The PDK used here is IHP SG13G2 with a modified .lib file: the timing, capacitance and power values were changed, while the .lef, .gds and wire RC files are unchanged. All results below are for the modified .lib, and differ from what the original PDK gives.

==> config.mk <==
export PLATFORM = ihp-sg13g2
export DESIGN_NAME = uart_prog_loader
export DESIGN_NICKNAME = d
export VERILOG_FILES = /design/src/rtl/uart_prog_loader.sv
export SDC_FILE = /design/constraint.sdc
export NUM_CORES = 1
export LEC_CHECK = 0
export ABC_AREA = 1
export BUFFER_PORTS_ARGS = -buffer_cell sg13g2_buf_2
export CAP_MARGIN = 10
export CORE_MARGIN = 20
export CORE_UTILIZATION = 52
export CTS_BUF_LIST = sg13g2_buf_16
export DETAILED_ROUTE_END_ITERATION = 6
export LIB_FILES = /design/modified/sg13g2_stdcell_typ_1p20V_25C.lib
export MAX_ROUTING_LAYER = Metal4
export PLACE_DENSITY = 0.87
export SYNTH_ARGS = -nofsm -noshare
export SYNTH_HDL_FRONTEND = slang
export SYNTH_SLANG_ARGS = --single-unit
==> constraint.sdc <==
create_clock -name clk -period 1.46 [get_ports clk]
set_input_delay 0.219 -clock clk [delete_from_list [all_inputs] [get_ports clk]]
set_output_delay 0.219 -clock clk [all_outputs]
set_load 0.05 [all_outputs]
==> src/rtl/uart_prog_loader.sv <==
// uart_prog_loader: 8N1 UART receiver plus loader that writes 16 bytes after a sync byte into CPU RAM.
module uart_prog_loader #(
  parameter int CLKS_PER_BIT = 104,
  parameter logic [7:0] SYNC_BYTE = 8'hA5
) (
  input  logic       clk,
  input  logic       reset,
  input  logic       rx,
  output logic       prog,
  output logic [3:0] addr,
  output logic [7:0] data,
  output logic       cpu_hold,
  output logic       done,
  output logic       error,
  output logic       busy
);
  localparam int CW = $clog2(CLKS_PER_BIT);
  localparam logic [CW-1:0] HALF = CW'(CLKS_PER_BIT / 2);
  localparam logic [CW-1:0] LAST = CW'(CLKS_PER_BIT - 1);
  typedef enum logic [1:0] {R_IDLE, R_START, R_DATA, R_STOP} rx_state_t;
  typedef enum logic {WAIT_SYNC, LOAD} ld_state_t;
  logic rx_s1, rx_s2;
  rx_state_t rs, rs_n;
  logic [CW-1:0] cnt, cnt_n;
  logic [2:0] bit_idx, bit_n;
  logic [7:0] sr, sr_n;
  logic byte_valid, bv_n, frame_err, fe_n;
  ld_state_t ls, ls_n;
  logic [3:0] cnt4, cnt4_n, addr_n;
  logic [7:0] data_n;
  logic prog_n, err_n, last, hold_n, done_n;
  assign busy = rs != R_IDLE;
  always_comb begin
    rs_n = rs;
    cnt_n = cnt + 1'b1;
    bit_n = bit_idx;
    sr_n = sr;
    bv_n = 1'b0;
    fe_n = 1'b0;
    case (rs)
      R_IDLE: begin
        cnt_n = '0;
        rs_n = rx_s2 ? R_IDLE : R_START;
      end
      R_START: if (cnt == HALF) begin
        cnt_n = '0;
        bit_n = '0;
        rs_n = rx_s2 ? R_IDLE : R_DATA;
      end
      R_DATA: if (cnt == LAST) begin
        cnt_n = '0;
        sr_n = {rx_s2, sr[7:1]};
        bit_n = bit_idx + 1'b1;
        rs_n = (bit_idx == 3'd7) ? R_STOP : R_DATA;
      end
      R_STOP: if (cnt == LAST) begin
        cnt_n = '0;
        rs_n = R_IDLE;
        bv_n = rx_s2;
        fe_n = !rx_s2;
      end
      default: rs_n = R_IDLE;
    endcase
  end
  always_ff @(posedge clk) begin
    if (reset) begin
      rx_s1 <= 1'b1;
      rx_s2 <= 1'b1;
      rs <= R_IDLE;
      cnt <= '0;
      bit_idx <= '0;
      sr <= '0;
      byte_valid <= 1'b0;
      frame_err <= 1'b0;
    end else begin
      rx_s1 <= rx;
      rx_s2 <= rx_s1;
      rs <= rs_n;
      cnt <= cnt_n;
      bit_idx <= bit_n;
      sr <= sr_n;
      byte_valid <= bv_n;
      frame_err <= fe_n;
    end
  end
  // cpu_hold stays up through the final write; done follows one cycle after it
  always_comb begin
    ls_n = ls;
    cnt4_n = cnt4;
    prog_n = 1'b0;
    addr_n = addr;
    data_n = data;
    err_n = error;
    last = 1'b0;
    case (ls)
      WAIT_SYNC: if (byte_valid && sr == SYNC_BYTE) begin
        ls_n = LOAD;
        cnt4_n = '0;
        err_n = 1'b0;
      end
      LOAD: if (frame_err) begin
        ls_n = WAIT_SYNC;
        err_n = 1'b1;
      end else if (byte_valid) begin
        prog_n = 1'b1;
        addr_n = cnt4;
        data_n = sr;
        cnt4_n = cnt4 + 1'b1;
        last = cnt4 == 4'hF;
        ls_n = last ? WAIT_SYNC : LOAD;
      end
      default: ls_n = WAIT_SYNC;
    endcase
    hold_n = (ls_n == LOAD) || last;
    done_n = prog && addr == 4'hF && cpu_hold;
  end
  always_ff @(posedge clk) begin
    if (reset) begin
      ls <= WAIT_SYNC;
      cnt4 <= '0;
      prog <= 1'b0;
      addr <= '0;
      data <= '0;
      cpu_hold <= 1'b0;
      done <= 1'b0;
      error <= 1'b0;
    end else begin
      ls <= ls_n;
      cnt4 <= cnt4_n;
      prog <= prog_n;
      addr <= addr_n;
      data <= data_n;
      cpu_hold <= hold_n;
      done <= done_n;
      error <= err_n;
    end
  end
endmodule

==> ihp-sg13g2_excerpts/config.mk <==
# Excerpt of ihp-sg13g2/config.mk
# A value set with ?= is a default, which the design's own settings replace.
export DONT_USE_CELLS += \
sg13g2_lgcp_1 \
sg13g2_sighold \
sg13g2_slgcp_1 \
sg13g2_dfrbp_2
export IO_PLACER_V ?= Metal2
export IO_PLACER_H ?= Metal3
export MIN_ROUTING_LAYER    ?= Metal2
export MAX_ROUTING_LAYER    ?= Metal5
==> ihp-sg13g2_excerpts/tech.lef <==
# Excerpt of ihp-sg13g2/lef/sg13g2_tech.lef
LAYER Metal2
  TYPE ROUTING ;
  DIRECTION VERTICAL ;
  PITCH 0.48 ;
  WIDTH 0.20 ;
END Metal2
LAYER Metal3
  TYPE ROUTING ;
  DIRECTION HORIZONTAL ;
  PITCH 0.42 ;
  WIDTH 0.20 ;
END Metal3
LAYER Metal4
  TYPE ROUTING ;
  DIRECTION VERTICAL ;
  PITCH 0.48 ;
  WIDTH 0.20 ;
END Metal4
LAYER Metal5
  TYPE ROUTING ;
  DIRECTION HORIZONTAL ;
  PITCH 0.42 ;
  WIDTH 0.20 ;
END Metal5
# Excerpt of ihp-sg13g2/lef/sg13g2_stdcell.lef
SITE CoreSite
  CLASS CORE ;
  SIZE 0.48 BY 3.78 ;
END CoreSite
==> ihp-sg13g2_excerpts/setRC.tcl <==
# Excerpt of ihp-sg13g2/setRC.tcl
# kohm/um and pF/um, for estimates until the routed wires are extracted.
set_layer_rc -layer Metal2 -resistance 2.53519E-03 -capacitance 1.69121E-04
set_layer_rc -layer Metal3 -resistance 1.54329E-03 -capacitance 1.82832E-04
set_layer_rc -layer Metal4 -resistance 6.31424E-04 -capacitance 1.66454E-04
set_layer_rc -layer Metal5 -resistance 6.84051E-04 -capacitance 8.57431E-05
set_wire_rc -signal -resistance 2.07259E-03 -capacitance 1.73072E-04
set_wire_rc -clock -resistance 2.48603E-03 -capacitance 1.44812E-04
==> ihp-sg13g2_excerpts/modified/cells.lib <==
/* modified .lib (not the original values) */
/* Excerpt of the modified library that the flow read. It holds, for a selection of cell families,
   the type with the most instances after synthesis (run 1). Some cells of the worst setup path
   after layout (run 1) are included. Some of that path's arcs have their delay table, with only the
   index points near the path's slews and loads. Further tables are examples, with their first few
   index points only. Everything else is left out. */
/* /design/modified/sg13g2_stdcell_typ_1p20V_25C.lib (modified) */
library (sg13g2_stdcell_typ_1p20V_25C) {
  delay_model : table_lookup;
  capacitive_load_unit (1,pf);
  leakage_power_unit : "1pW";
  time_unit : "1ns";
  voltage_unit : "1V";
  nom_voltage : 1.2;
  power_lut_template (POWER_7x7ds1) {
    variable_1 : input_transition_time;
    variable_2 : total_output_net_capacitance;
  }
  lu_table_template (TIMING_DELAY_7x7ds1) {
    variable_1 : input_net_transition;
    variable_2 : total_output_net_capacitance;
  }
  power_lut_template (passive_POWER_7x1ds1) {
    variable_1 : input_transition_time;
  }
  cell (sg13g2_a21oi_1) {
    area : 9.072;
    cell_leakage_power : 77.8444;
    pin (Y) {
      direction : "output";
      function : "!((A1*A2)+B1)";
      internal_power () {
        related_pin : "B1";
        rise_power (POWER_7x7ds1) {
          index_1 ("0.0186, 0.0966");
          index_2 ("0.001, 0.0234");
          values ( \
            "0.00149925, 0.00179838", \
            "0.00145951, 0.00163201" \
          );
        }
      }
    }
    pin (A1) {
      direction : "input";
      capacitance : 0.00328517;
    }
    pin (A2) {
      direction : "input";
      capacitance : 0.00332394;
    }
    pin (B1) {
      direction : "input";
      capacitance : 0.00313734;
    }
  }
  cell (sg13g2_a21oi_2) {
    area : 14.5152;
    pin (Y) {
      direction : "output";
      function : "!((A1*A2)+B1)";
      timing () {
        related_pin : "A1";
        timing_sense : negative_unate;
        timing_type : combinational;
        cell_rise (TIMING_DELAY_7x7ds1) {
          index_1 ("0.0186, 0.0966");
          index_2 ("0.001, 0.0468");
          values ( \
            "0.0516539, 0.216009", \
            "0.0814305, 0.255181" \
          );
        }
      }
    }
    pin (A1) {
      direction : "input";
      capacitance : 0.00633621;
    }
    pin (A2) {
      direction : "input";
      capacitance : 0.00662751;
    }
    pin (B1) {
      direction : "input";
      capacitance : 0.00614772;
    }
  }
  cell (sg13g2_buf_1) {
    area : 7.2576;
    pin (X) {
      direction : "output";
      function : "A";
      timing () {
        related_pin : "A";
        timing_sense : positive_unate;
        timing_type : combinational;
        cell_fall (TIMING_DELAY_7x7ds1) {
          index_1 ("0.0186, 0.0966, 0.174");
          index_2 ("0.001, 0.0234");
          values ( \
            "0.0690348, 0.141337", \
            "0.111981, 0.186198", \
            "0.138102, 0.214138" \
          );
        }
      }
    }
    pin (A) {
      direction : "input";
      capacitance : 0.00199178;
    }
  }
  cell (sg13g2_buf_2) {
    area : 9.072;
    cell_leakage_power : 237.824;
    pin (X) {
      direction : "output";
      function : "A";
    }
    pin (A) {
      direction : "input";
      capacitance : 0.00230495;
    }
  }
  cell (sg13g2_dfrbpq_1) {
    area : 48.9888;
    cell_leakage_power : 336.941;
    pin (Q) {
      direction : "output";
      function : "IQ";
    }
    pin (CLK) {
      direction : "input";
      capacitance : 0.00321283;
      internal_power () {
        rise_power (passive_POWER_7x1ds1) {
          index_1 ("0.0186, 0.0966, 0.174");
          values ( \
            "0.00762229, 0.00735574, 0.00737396" \
          );
        }
      }
    }
    pin (D) {
      direction : "input";
      capacitance : 0.00164676;
    }
    pin (RESET_B) {
      direction : "input";
      capacitance : 0.00590053;
    }
    ff (IQ,IQN) {
      clear : "RESET_B'";
      clocked_on : "CLK";
      next_state : "D";
    }
  }
  cell (sg13g2_dfrbpq_2) {
    area : 50.8032;
    pin (Q) {
      direction : "output";
      function : "IQ";
      timing () {
        related_pin : "CLK";
        timing_sense : non_unate;
        timing_type : rising_edge;
        cell_fall (TIMING_DELAY_7x7ds1) {
          index_1 ("0.0186, 0.0966, 0.174");
          index_2 ("0.001, 0.0468");
          values ( \
            "0.311909, 0.428546", \
            "0.382178, 0.49868", \
            "0.429517, 0.54601" \
          );
        }
      }
    }
    pin (CLK) {
      direction : "input";
      capacitance : 0.00322371;
    }
    pin (D) {
      direction : "input";
      capacitance : 0.001651;
    }
    pin (RESET_B) {
      direction : "input";
      capacitance : 0.00595164;
    }
    ff (IQ,IQN) {
      clear : "RESET_B'";
      clocked_on : "CLK";
      next_state : "D";
    }
  }
  cell (sg13g2_inv_1) {
    area : 5.4432;
    cell_leakage_power : 55.4428;
    pin (Y) {
      direction : "output";
      function : "!(A)";
      timing () {
        related_pin : "A";
        timing_sense : negative_unate;
        timing_type : combinational;
        cell_rise (TIMING_DELAY_7x7ds1) {
          index_1 ("0.0186, 0.0966");
          index_2 ("0.001, 0.0234, 0.039");
          values ( \
            "0.0312583, 0.129043, 0.194768", \
            "0.0605468, 0.193616, 0.26196" \
          );
        }
      }
    }
    pin (A) {
      direction : "input";
      capacitance : 0.00364166;
    }
  }
  cell (sg13g2_nand2_1) {
    area : 7.2576;
    cell_leakage_power : 60.9342;
    pin (Y) {
      direction : "output";
      function : "!(A*B)";
    }
    pin (A) {
      direction : "input";
      capacitance : 0.00331882;
    }
    pin (B) {
      direction : "input";
      capacitance : 0.00342484;
    }
  }
  cell (sg13g2_nand2_2) {
    area : 10.8864;
    pin (Y) {
      direction : "output";
      function : "!(A*B)";
      timing () {
        related_pin : "A";
        timing_sense : negative_unate;
        timing_type : combinational;
        cell_rise (TIMING_DELAY_7x7ds1) {
          index_1 ("0.0186, 0.0966");
          index_2 ("0.001, 0.0468, 0.078");
          values ( \
            "0.0212626, 0.0901608, 0.135269", \
            "0.0405308, 0.134526, 0.181199" \
          );
        }
      }
    }
    pin (A) {
      direction : "input";
      capacitance : 0.00643036;
    }
    pin (B) {
      direction : "input";
      capacitance : 0.0065701;
    }
  }
  cell (sg13g2_nand3_1) {
    area : 9.072;
    pin (Y) {
      direction : "output";
      function : "!(A*B*C)";
      timing () {
        related_pin : "C";
        timing_sense : negative_unate;
        timing_type : combinational;
        cell_fall (TIMING_DELAY_7x7ds1) {
          index_1 ("0.0186, 0.0966, 0.174");
          index_2 ("0.001, 0.0234");
          values ( \
            "0.0594371, 0.200214", \
            "0.0862086, 0.232714", \
            "0.103885, 0.26019" \
          );
        }
      }
    }
    pin (A) {
      direction : "input";
      capacitance : 0.00331174;
    }
    pin (B) {
      direction : "input";
      capacitance : 0.00346091;
    }
    pin (C) {
      direction : "input";
      capacitance : 0.00342605;
    }
  }
  cell (sg13g2_nor2_1) {
    area : 7.2576;
    cell_leakage_power : 95.362;
    pin (Y) {
      direction : "output";
      function : "!(A+B)";
    }
    pin (A) {
      direction : "input";
      capacitance : 0.00322312;
    }
    pin (B) {
      direction : "input";
      capacitance : 0.0030942;
    }
  }
  cell (sg13g2_nor2_2) {
    area : 10.8864;
    pin (Y) {
      direction : "output";
      function : "!(A+B)";
      timing () {
        related_pin : "A";
        timing_sense : negative_unate;
        timing_type : combinational;
        cell_rise (TIMING_DELAY_7x7ds1) {
          index_1 ("0.0186, 0.0966");
          index_2 ("0.001, 0.0234");
          values ( \
            "0.0500311, 0.134878", \
            "0.0796647, 0.17386" \
          );
        }
      }
    }
    pin (A) {
      direction : "input";
      capacitance : 0.00615152;
    }
    pin (B) {
      direction : "input";
      capacitance : 0.00594058;
    }
  }
  cell (sg13g2_o21ai_1) {
    area : 9.072;
    cell_leakage_power : 105.111;
    pin (Y) {
      direction : "output";
      function : "!((A1+A2)*B1)";
      timing () {
        related_pin : "A1";
        timing_sense : negative_unate;
        timing_type : combinational;
        cell_rise (TIMING_DELAY_7x7ds1) {
          index_1 ("0.0186, 0.0966");
          index_2 ("0.001, 0.0234, 0.039");
          values ( \
            "0.0815466, 0.272825, 0.4038", \
            "0.116325, 0.312359, 0.44368" \
          );
        }
      }
      internal_power () {
        related_pin : "B1";
        rise_power (POWER_7x7ds1) {
          index_1 ("0.0186, 0.0966");
          index_2 ("0.001, 0.0234");
          values ( \
            "0.00139817, 0.00182217", \
            "0.00127155, 0.00162731" \
          );
        }
      }
    }
    pin (A1) {
      direction : "input";
      capacitance : 0.00343898;
    }
    pin (A2) {
      direction : "input";
      capacitance : 0.00340741;
    }
    pin (B1) {
      direction : "input";
      capacitance : 0.00327382;
    }
  }
  cell (sg13g2_tiehi) {
    area : 7.2576;
    cell_leakage_power : 64.4534;
    pin (L_HI) {
      direction : "output";
      function : "1";
    }
  }
  cell (sg13g2_xnor2_1) {
    area : 14.5152;
    cell_leakage_power : 163.604;
    pin (Y) {
      direction : "output";
      function : "!(A^B)";
      timing () {
        related_pin : "A";
        timing_sense : non_unate;
        timing_type : combinational;
        cell_rise (TIMING_DELAY_7x7ds1) {
          index_1 ("0.0186, 0.0966, 0.174");
          index_2 ("0.001, 0.0234, 0.039");
          values ( \
            "0.0549401, 0.188279, 0.27911", \
            "0.0827572, 0.220769, 0.311968", \
            "0.100038, 0.248831, 0.340817" \
          );
        }
      }
    }
    pin (A) {
      direction : "input";
      capacitance : 0.00635262;
    }
    pin (B) {
      direction : "input";
      capacitance : 0.00574979;
    }
  }
}
Results with the modified .lib:
# ---- The excerpt's cells in the synthesized netlist (run 1)
# cell count area_um2
set synth_cell_usage {}
lappend synth_cell_usage {dfrbpq_1 45 2204.5}
lappend synth_cell_usage {a21oi_1 29 263.1}
lappend synth_cell_usage {inv_1 28 152.4}
lappend synth_cell_usage {nand2_1 27 196.0}
lappend synth_cell_usage {o21ai_1 25 226.8}
lappend synth_cell_usage {nor2_1 22 159.7}
lappend synth_cell_usage {nand3_1 12 108.9}
lappend synth_cell_usage {nand2_2 6 65.3}
lappend synth_cell_usage {nor2_2 5 54.4}
lappend synth_cell_usage {xnor2_1 4 58.1}
lappend synth_cell_usage {buf_2 4 36.3}
lappend synth_cell_usage {buf_1 3 21.8}
lappend synth_cell_usage {a21oi_2 2 29.0}
lappend synth_cell_usage {tiehi 1 7.3}
lappend synth_cell_usage {{types not in the excerpt (10)} 27 264.9}
lappend synth_cell_usage {total 240 3848.3}

# ---- Cell delays on the worst setup path of the routed design (run 1)
# With extracted wires. A load is pins plus wire; the timer also models wire resistance, so a delay can differ from the table's value at that load.
dict set report layout_path_start {
  path_type {reg-to-reg}
  launch_clock_arrival_ns 0.2103
}
# cell pins edges wire_delay_in_ns input_slew_ns fanout load_pF arc_delay_ns t_out_ns
set layout_arcs {}
lappend layout_arcs {dfrbpq_2 {CLK to Q} {rise to fall} 0.0000 0.0304 2 0.0148 0.3576 0.5679}
lappend layout_arcs {buf_1 {A to X} {fall to fall} 0.0001 0.0667 2 0.0090 0.1215 0.6895}
lappend layout_arcs {nand2b_1 {A_N to Y} {fall to fall} 0.0001 0.0493 2 0.0126 0.1299 0.8195}
lappend layout_arcs {nor2_2 {A to Y} {fall to rise} 0.0001 0.0889 2 0.0116 0.1210 0.9407}
lappend layout_arcs {nand3_1 {C to Y} {rise to fall} 0.0002 0.0913 2 0.0076 0.1277 1.0686}
lappend layout_arcs {buf_2 {A to X} {fall to fall} 0.0000 0.1071 3 0.0199 0.1656 1.2342}
lappend layout_arcs {nand2_2 {A to Y} {fall to rise} 0.0004 0.0581 3 0.0191 0.0632 1.2978}
lappend layout_arcs {nand2_2 {A to Y} {rise to fall} 0.0002 0.0590 1 0.0075 0.0566 1.3546}
lappend layout_arcs {a21oi_2 {A1 to Y} {fall to rise} 0.0000 0.0463 1 0.0023 0.0668 1.4214}
dict set report layout_path_end {
  arrival_ns 1.4214
  t_required_ns 1.4401
  path_slack_ns 0.0186
}

Results with the modified .lib:
==> results of run 1 <==
-- cell usage in the layout (no fill, tap or decap), types with 2 or more instances in the layout --
cell       n
dfrbpq_2   4
nand3_1   12
o21ai_1   25
nor2_2     8
buf_1     23
inv_1     31
nand2b_1   7
nor2b_1    4
buf_4      2
buf_2     31
nand2_1   22
buf_8      2
a21oi_2    2
dfrbpq_1  41
xnor2_1    4
inv_2      5
nand3b_1   2
nand2_2   11
a21oi_1   29
tiehi     45
nor2_1    19
nor3_1     2
buf_16     9
-- layer usage --
metal,GRT usage,vias up,wire (um)
Metal1,-,969,-
Metal2,0.155,735,3570
Metal3,0.0782,34,2370
Metal4,0,0,177
Metal5,-,-,0
-- critical path: stages (launching register included) --
cell	delay (ps)
dfrbpq_2	360
buf_1	120
nand2b_1	130
nor2_2	120
nand3_1	130
buf_2	170
nand2_2	60
nand2_2	60
a21oi_2	70
-- cell families after synthesis --
| group | count (synthesis) | share of synthesized area |
|---|---|---|
| simple gates | 89 | 0.194 |
| buf+inv | 43 | 0.0745 |
| compound gates | 57 | 0.138 |
| flops | 45 | 0.573 |
| other cells | 1 | 0.00189 |
| xor+xnor | 5 | 0.0189 |
-- layout make-up --
class	count	area, um2	area share
clock inverters	3	16.3	0.00322
repair buffers	58	524	0.103
multi-input cells	151	1390	0.273
clock buffers	9	408	0.0805
tie cells	45	327	0.0644
flip-flops and latches	45	2210	0.436
inverters	34	200	0.0393
-- final timing paths --
check,from,to,slack [ps]
setup reg to reg,cnt[0]$_SDFF_PP0_,bit_idx[1]$_SDFFE_PP0P_,20
setup / recovery,cnt[0]$_SDFF_PP0_,bit_idx[1]$_SDFFE_PP0P_,20
hold reg to reg,rx_s1$_SDFF_PP1_,rx_s2$_SDFF_PP1_,460
hold / removal,rx,rx_s1$_SDFF_PP1_,220
-- sequential cells by signal, summed over array words and instances, names as in the netlist, 2 cells and up --
signal	cells
data	8
sr	8
cnt	7
addr	4
cnt4	4
bit_idx	3
rs	2
-- metrics by stage --
stage                     hold WS (ps)  setup WS [ps]  setup TNS (ps)  power [mW]
after floorplan                    320            104               0        1.24
after global placement             442           17.3               0        1.26
after detailed placement           441          -37.2           -94.9        1.26
after CTS                          207           3.58               0        2.27
after global routing               224          -86.6            -740        2.34
final                              220           18.6               0        2.26
-- cell usage after synthesis (5+ instances only) --
library cell | count | area, um2
nand2_2 | 6 | 65.3
a21oi_1 | 29 | 263
inv_1 | 28 | 152
dfrbpq_1 | 45 | 2200
o21ai_1 | 25 | 227
nor2_2 | 5 | 54.4
nor2_1 | 22 | 160
inv_2 | 5 | 36.3
nand2_1 | 27 | 196
nand3_1 | 12 | 109
nand2b_1 | 7 | 63.5
-- repair_timing --
item	CTS	global route
gates resized for setup	7	19
setup buffers	2	5
hold endpoints to repair	0	0
hold buffers	0	0
endpoints found under the setup margin	16	31
pin swaps	1	6
-- power breakdown --
| group | switching [mW] | total, mW | internal (mW) |
|---|---|---|---|
| clock network | 0.378 | 0.998 | 0.620 |
| logic | 0.0710 | 0.0938 | 0.0227 |
| registers | 0.00710 | 1.17 | 1.16 |
==> results.json, run 1 <==
{
  "htreeDepth": 3,
  "arrival_ps": 1420,
  "synth_seq_cells": 45,
  "place_inst": 326,
  "min_path_type": "in -> reg",
  "fillers": 323,
  "period_needed_ps": 1440,
  "synth_area_per_cell_um2": 16.0,
  "grt_pass1_wl_um": 9810,
  "place_area_um2": 4510,
  "grt_pass1_vias": 1699,
  "area.growth.synth_to_final_pct": 31.8,
  "finalHoldViolCount": 0,
  "row_count": 22,
  "antenna_left": 0,
  "via_count": 1738,
  "syn_inst": 240,
  "powerDensity_nw_per_um2": 445,
  "clockBufferDepth": 2,
  "clk_pin_slew_ps": 30,
  "grt_remaining_overflow": 0,
  "place.gp.congestion": 0.585,
  "setup_viol": 0,
  "grt_max_degree": 9,
  "num-nets-final": 347,
  "p_leak_nw": 168,
  "grt.total_usage": 0.0779,
  "drt-vias-per-instance": 5.04,
  "max-slew-margin-rel": 0.912,
  "cts.sink_count": 45,
  "crit_path_end_kind": "flip-flop",
  "ios": 20,
  "yosysWarnings": 1,
  "yosysSeqAreaShare": 0.573,
  "whs_path_depth": 2,
  "crit_path_start_kind": "flip-flop",
  "nWellTaps": 0,
  "die_x_um": 126,
  "drt-pass1-iter-count": 4,
  "first_iter_violations": 88,
  "antenna_found_initial": 0,
  "layoutNonFillerInstCount": 345,
  "cts_tree": "built",
  "critPathKind": "reg -> reg",
  "finalCritPeriodShare": 0.987,
  "start_util": 0.542,
  "ys_types": 24,
  "fp.dieH_um": 126,
  "diodes": 0,
  "finish.instance_area_um2": 5070,
  "worstMarginPinSlew_ps": 220,
  "finClkSkew_ps": 2.02,
  "drive_above_1_share": 0.220,
  "cts-root-buf": "buf_16",
  "rsz0062_at_grt": "yes",
  "hpwlAfterDp_um": 4730,
  "core-area_um2": 7110,
  "max_cap_viol_count": 0,
  "cp_max_fo": 3,
  "synth-main-ff-cell": "dfrbpq_1",
  "cts_inserted_buffers": 9,
  "ir_drop_mv": 4.42,
  "fmax_mhz": 694,
  "remaining_drc_errors": 0,
  "clk_latency_ps": 210,
  "status": "finished, final reports clean",
  "syn-cell-area_um2": 3850,
  "slew_viol_final": 0,
  "wire_per_inst_um": 17.8,
  "reg2reg_depth": 8,
  "drv_fanout": 0,
  "dieArea_um2": 15900,
  "cp.required_ps": 1440,
  "drt_wl_total_um": 6120,
  "fin_util": 0.714,
  "numPortBuffers": 19
}
No activity file was read; power rests on OpenSTA's default activity.
==> run 2, diff against run 1 <==
--- a/config.mk
+++ b/config.mk
@@ -8,10 +8,13 @@
 export ABC_AREA = 1
 export BUFFER_PORTS_ARGS = -buffer_cell sg13g2_buf_2
 export CAP_MARGIN = 10
+export CELL_PAD_IN_SITES_DETAIL_PLACEMENT = 0
+export CELL_PAD_IN_SITES_GLOBAL_PLACEMENT = 1
 export CORE_MARGIN = 20
-export CORE_UTILIZATION = 52
+export CORE_UTILIZATION = 42
 export CTS_BUF_LIST = sg13g2_buf_16
 export DETAILED_ROUTE_END_ITERATION = 6
+export GPL_TIMING_DRIVEN = 0
 export LIB_FILES = /design/modified/sg13g2_stdcell_typ_1p20V_25C.lib
 export MAX_ROUTING_LAYER = Metal4
 export PLACE_DENSITY = 0.87
Results with the modified .lib:
==> results.json, run 2 (synthesized netlist as in run 1, its figures left out) <==
{
  "cts_inserted_buffers": 9,
  "critPathKind": "reg -> reg",
  "crit_path_start_kind": "flip-flop",
  "finalHoldViolCount": 0,
  "setup_viol": 0,
  "cts_hold_buf": 0,
  "dieArea_um2": 18400,
  "area.growth.synth_to_final_pct": 34.2,
  "p_leak_nw": 268,
  "ios": 20,
  "metal3WireLength_um": 2460,
  "cts.sink_count": 45,
  "final_cell_mix": "tiehi (45), inv_1 (31), dfrbpq_1 (31)",
  "row_count": 24,
  "wire_per_inst_um": 18.4,
  "setup_ws_ps": 0.448,
  "period_needed_ps": 1460,
  "cp_max_fo": 8,
  "fillers": 463,
  "remaining_drc_errors": 0,
  "drv_fanout": 0,
  "diodes": 0,
  "cts_tree": "built",
  "grt_max_degree": 9,
  "grt.total_usage": 0.0746,
  "cts-root-buf": "buf_16",
  "drive_above_1_share": 0.251,
  "clk_pin_slew_ps": 30,
  "finalCritPeriodShare": 1.00,
  "p_total_mw": 2.26,
  "antenna_found_initial": 0,
  "htreeDepth": 3,
  "grt_remaining_overflow": 0,
  "via_count": 1686,
  "arrival_ps": 1420,
  "status": "finished, final reports clean",
  "crit_path_end_kind": "flip-flop",
  "clockBufferDepth": 2,
  "start_util": 0.444,
  "core-area_um2": 8670,
  "wl_metal2_um": 3890,
  "grt_pass1_vias": 1864,
  "route.metal4.wl_um": 33,
  "nWellTaps": 0,
  "drt-vias-per-instance": 4.87,
  "max-slew-margin-rel": 0.905,
  "die_x_um": 136,
  "fmax_mhz": 685,
  "grt_pass1_wl_um": 11000,
  "slew_viol_final": 0,
  "powerDensity_nw_per_um2": 437,
  "rsz0062_at_grt": "yes",
  "ir_drop_mv": 3.84,
  "fp.dieH_um": 136,
  "first_iter_violations": 78,
  "place_ws_ps": -421,
  "place.gp.congestion": 0.569,
  "finClkSkew_ps": 4.20,
  "top_regs": "data x8, sr x8, cnt x7",
  "hpwlAfterDp_um": 4700,
  "finalSetupTns_ps": 0,
  "num-nets-final": 348,
  "worstMarginPinSlew_ps": 239,
  "clk_latency_ps": 210,
  "numPortBuffers": 19,
  "antenna_left": 0,
  "min_path_type": "in -> reg",
  "layout.cells.most_common": "tiehi",
  "max_cap_viol_count": 0,
  "drt-pass1-iter-count": 3,
  "drt_wl_total_um": 6380,
  "cp.required_ps": 1420
}
==> run 2: metrics by stage <==
step | hold WS [ps] | cell area (um2) | utilization | cells
global route | 236 | 5160 | 0.596 | 346
CTS | 219 | 5040 | 0.581 | 342
finish | 226 | 5160 | 0.596 | 346
floorplan | 320 | 4170 | - | 284
detailed placement | 442 | 4410 | 0.508 | 312
global placement | 435 | 4340 | 0.501 | 303
==> run 2: area by class of cell <==
class,count,area (um2),share of cell area
Clock buffer,9,408,0.0791
Timing Repair Buffer,50,517,0.100
Sequential cell,45,2230,0.432
Inverter,34,200,0.0387
Clock inverter,3,16.3,0.00316
Tie cell,45,327,0.0632
Multi-Input combinational cell,151,1380,0.267
Buffer,9,88.9,0.0172
==> run 2: final timing paths <==
kind,start,to,slack (ps),cells after the start
worst max register to register,cnt[4]$_SDFF_PP0_,bit_idx[1]$_SDFFE_PP0P_,0.4,9
worst min-delay path,rx,rx_s1$_SDFF_PP1_,230,2
worst max-delay path,cnt[4]$_SDFF_PP0_,bit_idx[1]$_SDFFE_PP0P_,0.4,9
worst min register to register,rx_s1$_SDFF_PP1_,rx_s2$_SDFF_PP1_,450,1
==> run 2: timing repair <==
action                     4_1_cts  5_1_grt
pin swaps                        6        5
hold endpoints to repair         0        0
setup buffers                   18        4
resized for setup               24       18
setup endpoints to repair       30       30
==> run 2: critical path: stages (launching register included) <==
cell	delay, ps
dfrbpq_2	350
inv_2	60
nand2b_1	80
nor2_2	100
nand3_1	150
buf_4	170
buf_16	110
nand2_2	60
nand2_2	50
a21oi_2	80
==> run 2: power breakdown <==
part	switching (mW)	internal [mW]
clock	0.380	0.620
sequential	0.00654	1.16
combinational	0.0713	0.0212
==> run 2: metal layers <==
metal | part of all wire | global-route usage | vias to the layer above
Metal5 | 0 | - | -
Metal4 | 0.0052 | 0 | 0
Metal3 | 0.39 | 0.0761 | 9
Metal2 | 0.61 | 0.147 | 703
Metal1 | - | - | 974
==> run 3, diff against run 2 <==
--- a/config.mk
+++ b/config.mk
@@ -5,11 +5,11 @@
 export SDC_FILE = /design/constraint.sdc
 export NUM_CORES = 1
 export LEC_CHECK = 0
-export ABC_AREA = 1
 export BUFFER_PORTS_ARGS = -buffer_cell sg13g2_buf_2
 export CAP_MARGIN = 10
 export CELL_PAD_IN_SITES_DETAIL_PLACEMENT = 0
 export CELL_PAD_IN_SITES_GLOBAL_PLACEMENT = 1
+export CORE_ASPECT_RATIO = 0.6
 export CORE_MARGIN = 20
 export CORE_UTILIZATION = 42
 export CTS_BUF_LIST = sg13g2_buf_16
@@ -17,7 +17,7 @@
 export GPL_TIMING_DRIVEN = 0
 export LIB_FILES = /design/modified/sg13g2_stdcell_typ_1p20V_25C.lib
 export MAX_ROUTING_LAYER = Metal4
-export PLACE_DENSITY = 0.87
+export PLACE_DENSITY = 0.86
 export SYNTH_ARGS = -nofsm -noshare
 export SYNTH_HDL_FRONTEND = slang
 export SYNTH_SLANG_ARGS = --single-unit
Results with the modified .lib:
==> results.json, run 3 <==
{
  "drt-pass1-iter-count": 4,
  "yosysWarnings": 1,
  "syn-cell-area_um2": 3940,
  "slew_viol_final": 0,
  "worst-r2r-setup-slack_ps": -410,
  "cts.sink_count": 45,
  "setup_ws_ps": -409,
  "cp-startpoint": "cnt[1]$_SDFF_PP0_",
  "remaining_drc_errors": 0,
  "cts_inserted_buffers": 9,
  "cp_max_fo": 2,
  "cts_tree": "built",
  "worstMarginPinSlew_ps": 254,
  "rsz0062_at_grt": "yes",
  "synth_common_cells": "dfrbpq_1 (45), nand2_1 (44), a21oi_1 (28)",
  "timing.rr.start": "cnt[1]$_SDFF_PP0_",
  "synth_area_per_cell_um2": 16.7,
  "min_from": "rx",
  "synth_seq_cells": 45,
  "arrival_ps": 1820,
  "setup_viol": 20,
  "powerDensity_nw_per_um2": 430,
  "diodes": 0,
  "period_needed_ps": 1870,
  "max-slew-margin-rel": 0.899,
  "nWellTaps": 0,
  "via_count": 1910,
  "wire_per_inst_um": 22.3,
  "layout.cells.most_common": "tiehi",
  "htreeDepth": 3,
  "finClkSkew_ps": 3.91,
  "yosys.area.top_type": "dfrbpq_1",
  "first_iter_violations": 104,
  "yosys-top-cells-area": "dfrbpq_1 (56%), nand2_1 (8.1%), a21oi_1 (6.4%)",
  "route.metal4.wl_um": 110,
  "drv_fanout": 0,
  "yosysTopAreaCellShare": 0.559,
  "top_regs": "data x8, sr x8, cnt x7",
  "ys_types": 29,
  "p_leak_nw": 270,
  "min_path_type": "in -> reg",
  "cts-root-buf": "buf_16",
  "die_x_um": 165,
  "start_util": 0.440,
  "grt.total_usage": 0.0831,
  "status": "finished with violations",
  "grt_remaining_overflow": 0,
  "dieArea_um2": 19000,
  "layoutNonFillerInstCount": 352,
  "cpMostUsedCell": "or4_1",
  "wl_metal2_um": 3840,
  "antenna_left": 0,
  "finalHoldViolCount": 0,
  "yosysSeqAreaShare": 0.559,
  "grt_pass1_wl_um": 12600,
  "synth-main-ff-cell": "dfrbpq_1",
  "r2r_end": "bit_idx[1]$_SDFFE_PP0P_",
  "clockBufferDepth": 2,
  "yosysMostFrequentCell": "dfrbpq_1",
  "fin_util": 0.599,
  "drive_above_1_share": 0.219,
  "fmax_mhz": 535,
  "place_inst": 308,
  "clk_latency_ps": 210,
  "row_count": 19,
  "antenna_found_initial": 0,
  "core-area_um2": 8960,
  "whs_path_depth": 2,
  "final_cell_mix": "tiehi (45), nand2_1 (44), buf_2 (35)",
  "finalCritPeriodShare": 1.28,
  "cp.required_ps": 1410,
  "critPathMaxStageDelay_ps": 450,
  "place.gp.congestion": 0.573,
  "crit_slowest_cell": "or4_1",
  "crit_path_cell_trace": "or2_1 -> or4_1 -> and4_1 -> or4_1",
  "crit_path_start_kind": "flip-flop",
  "drt-vias-per-instance": 5.43,
  "crit_path_end_kind": "flip-flop",
  "critPathKind": "reg -> reg",
  "hpwlAfterDp_um": 5510,
  "grt_max_degree": 9,
  "fp.dieH_um": 115,
  "num-nets-final": 350,
  "area.growth.synth_to_final_pct": 36.3,
  "drt_wl_total_um": 7860,
  "max_cap_viol_count": 0,
  "grt_pass1_vias": 2000,
  "clk_pin_slew_ps": 30,
  "ios": 20,
  "numPortBuffers": 18,
  "violations": "setup timing",
  "fillers": 488,
  "reg2reg_depth": 4,
  "ir_drop_mv": 8.04,
  "syn_inst": 236,
  "metal3WireLength_um": 3910,
  "whs_endpoint": "rx_s1$_SDFF_PP1_"
}
==> run 3: cell families after synthesis <==
logic type / after synthesis / share of synthesized area
buffers and inverters: 22 / 0.0368
DFF: 45 / 0.559
other: 1 / 0.00184
xor gates and xnor gates: 5 / 0.0184
AOI/OAI and AO/OA: 39 / 0.0957
and+or+nand+nor: 124 / 0.288
==> run 3: worst max-delay path, delay by kind of cell, from the launching register on <==
family	cells	cell delay (ps)
simple gates	4	1250
flops	1	350
==> run 3: area by class of cell <==
type / instances / area [um2] / share of cell area
sequential: 45 / 2220 / 0.414
clock buffer: 9 / 408 / 0.0760
tie: 45 / 327 / 0.0608
timing repair buffer: 59 / 575 / 0.107
clock inverter: 7 / 38.1 / 0.00709
multi-input combinational: 168 / 1650 / 0.308
buffer: 10 / 92.5 / 0.0172
inverter: 9 / 50.8 / 0.00946
==> run 3: power breakdown <==
group,switching (mW),internal (mW)
combinational,0.0902,0.0227
sequential,0.00652,1.16
clock,0.406,0.625
==> run 3: repair_timing <==
action | CTS | global route
hold buffers | 0 | 0
setup buffers | 28 | 6
gates resized for setup | 28 | 19
pin swaps | 11 | 9
endpoints found under the setup margin | 42 | 42
gates cloned | 0 | 0
==> run 3: through the flow <==
step / TNS (ps) / area (um2) / hold slack [ps] / setup WS (ps) / total power, mW
CTS: -4990 / 5280 / 275 / -441 / 2.32
global placement: -10790 / 4460 / 488 / -510 / 1.27
global route: -6550 / 5370 / 302 / -462 / 2.39
detailed placement: -18180 / 4530 / 490 / -952 / 1.27
finish: -4740 / 5370 / 289 / -409 / 2.31
floorplan: -1440 / 4290 / 420 / -199 / 1.24
==> run 3: how the worst max path moves through the flow <==
stage / endpoint / cells after the start
finish: bit_idx[1]$_SDFFE_PP0P_ / 4
floorplan: bit_idx[1]$_SDFFE_PP0P_ / 4
global placement: sr[5]$_SDFFE_PP0P_ / 6
global route: bit_idx[1]$_SDFFE_PP0P_ / 4
CTS: bit_idx[1]$_SDFFE_PP0P_ / 4
detailed placement: sr[6]$_SDFFE_PP0P_ / 8
==> run 3: layer usage <==
| metal | GRT usage | part of all wire | vias to the layer above |
|---|---|---|---|
| Metal3 | 0.107 | 0.50 | 27 |
| Metal2 | 0.135 | 0.49 | 851 |
| Metal4 | 0 | 0.014 | 0 |
| Metal5 | - | 0 | - |
| Metal1 | - | - | 1032 |
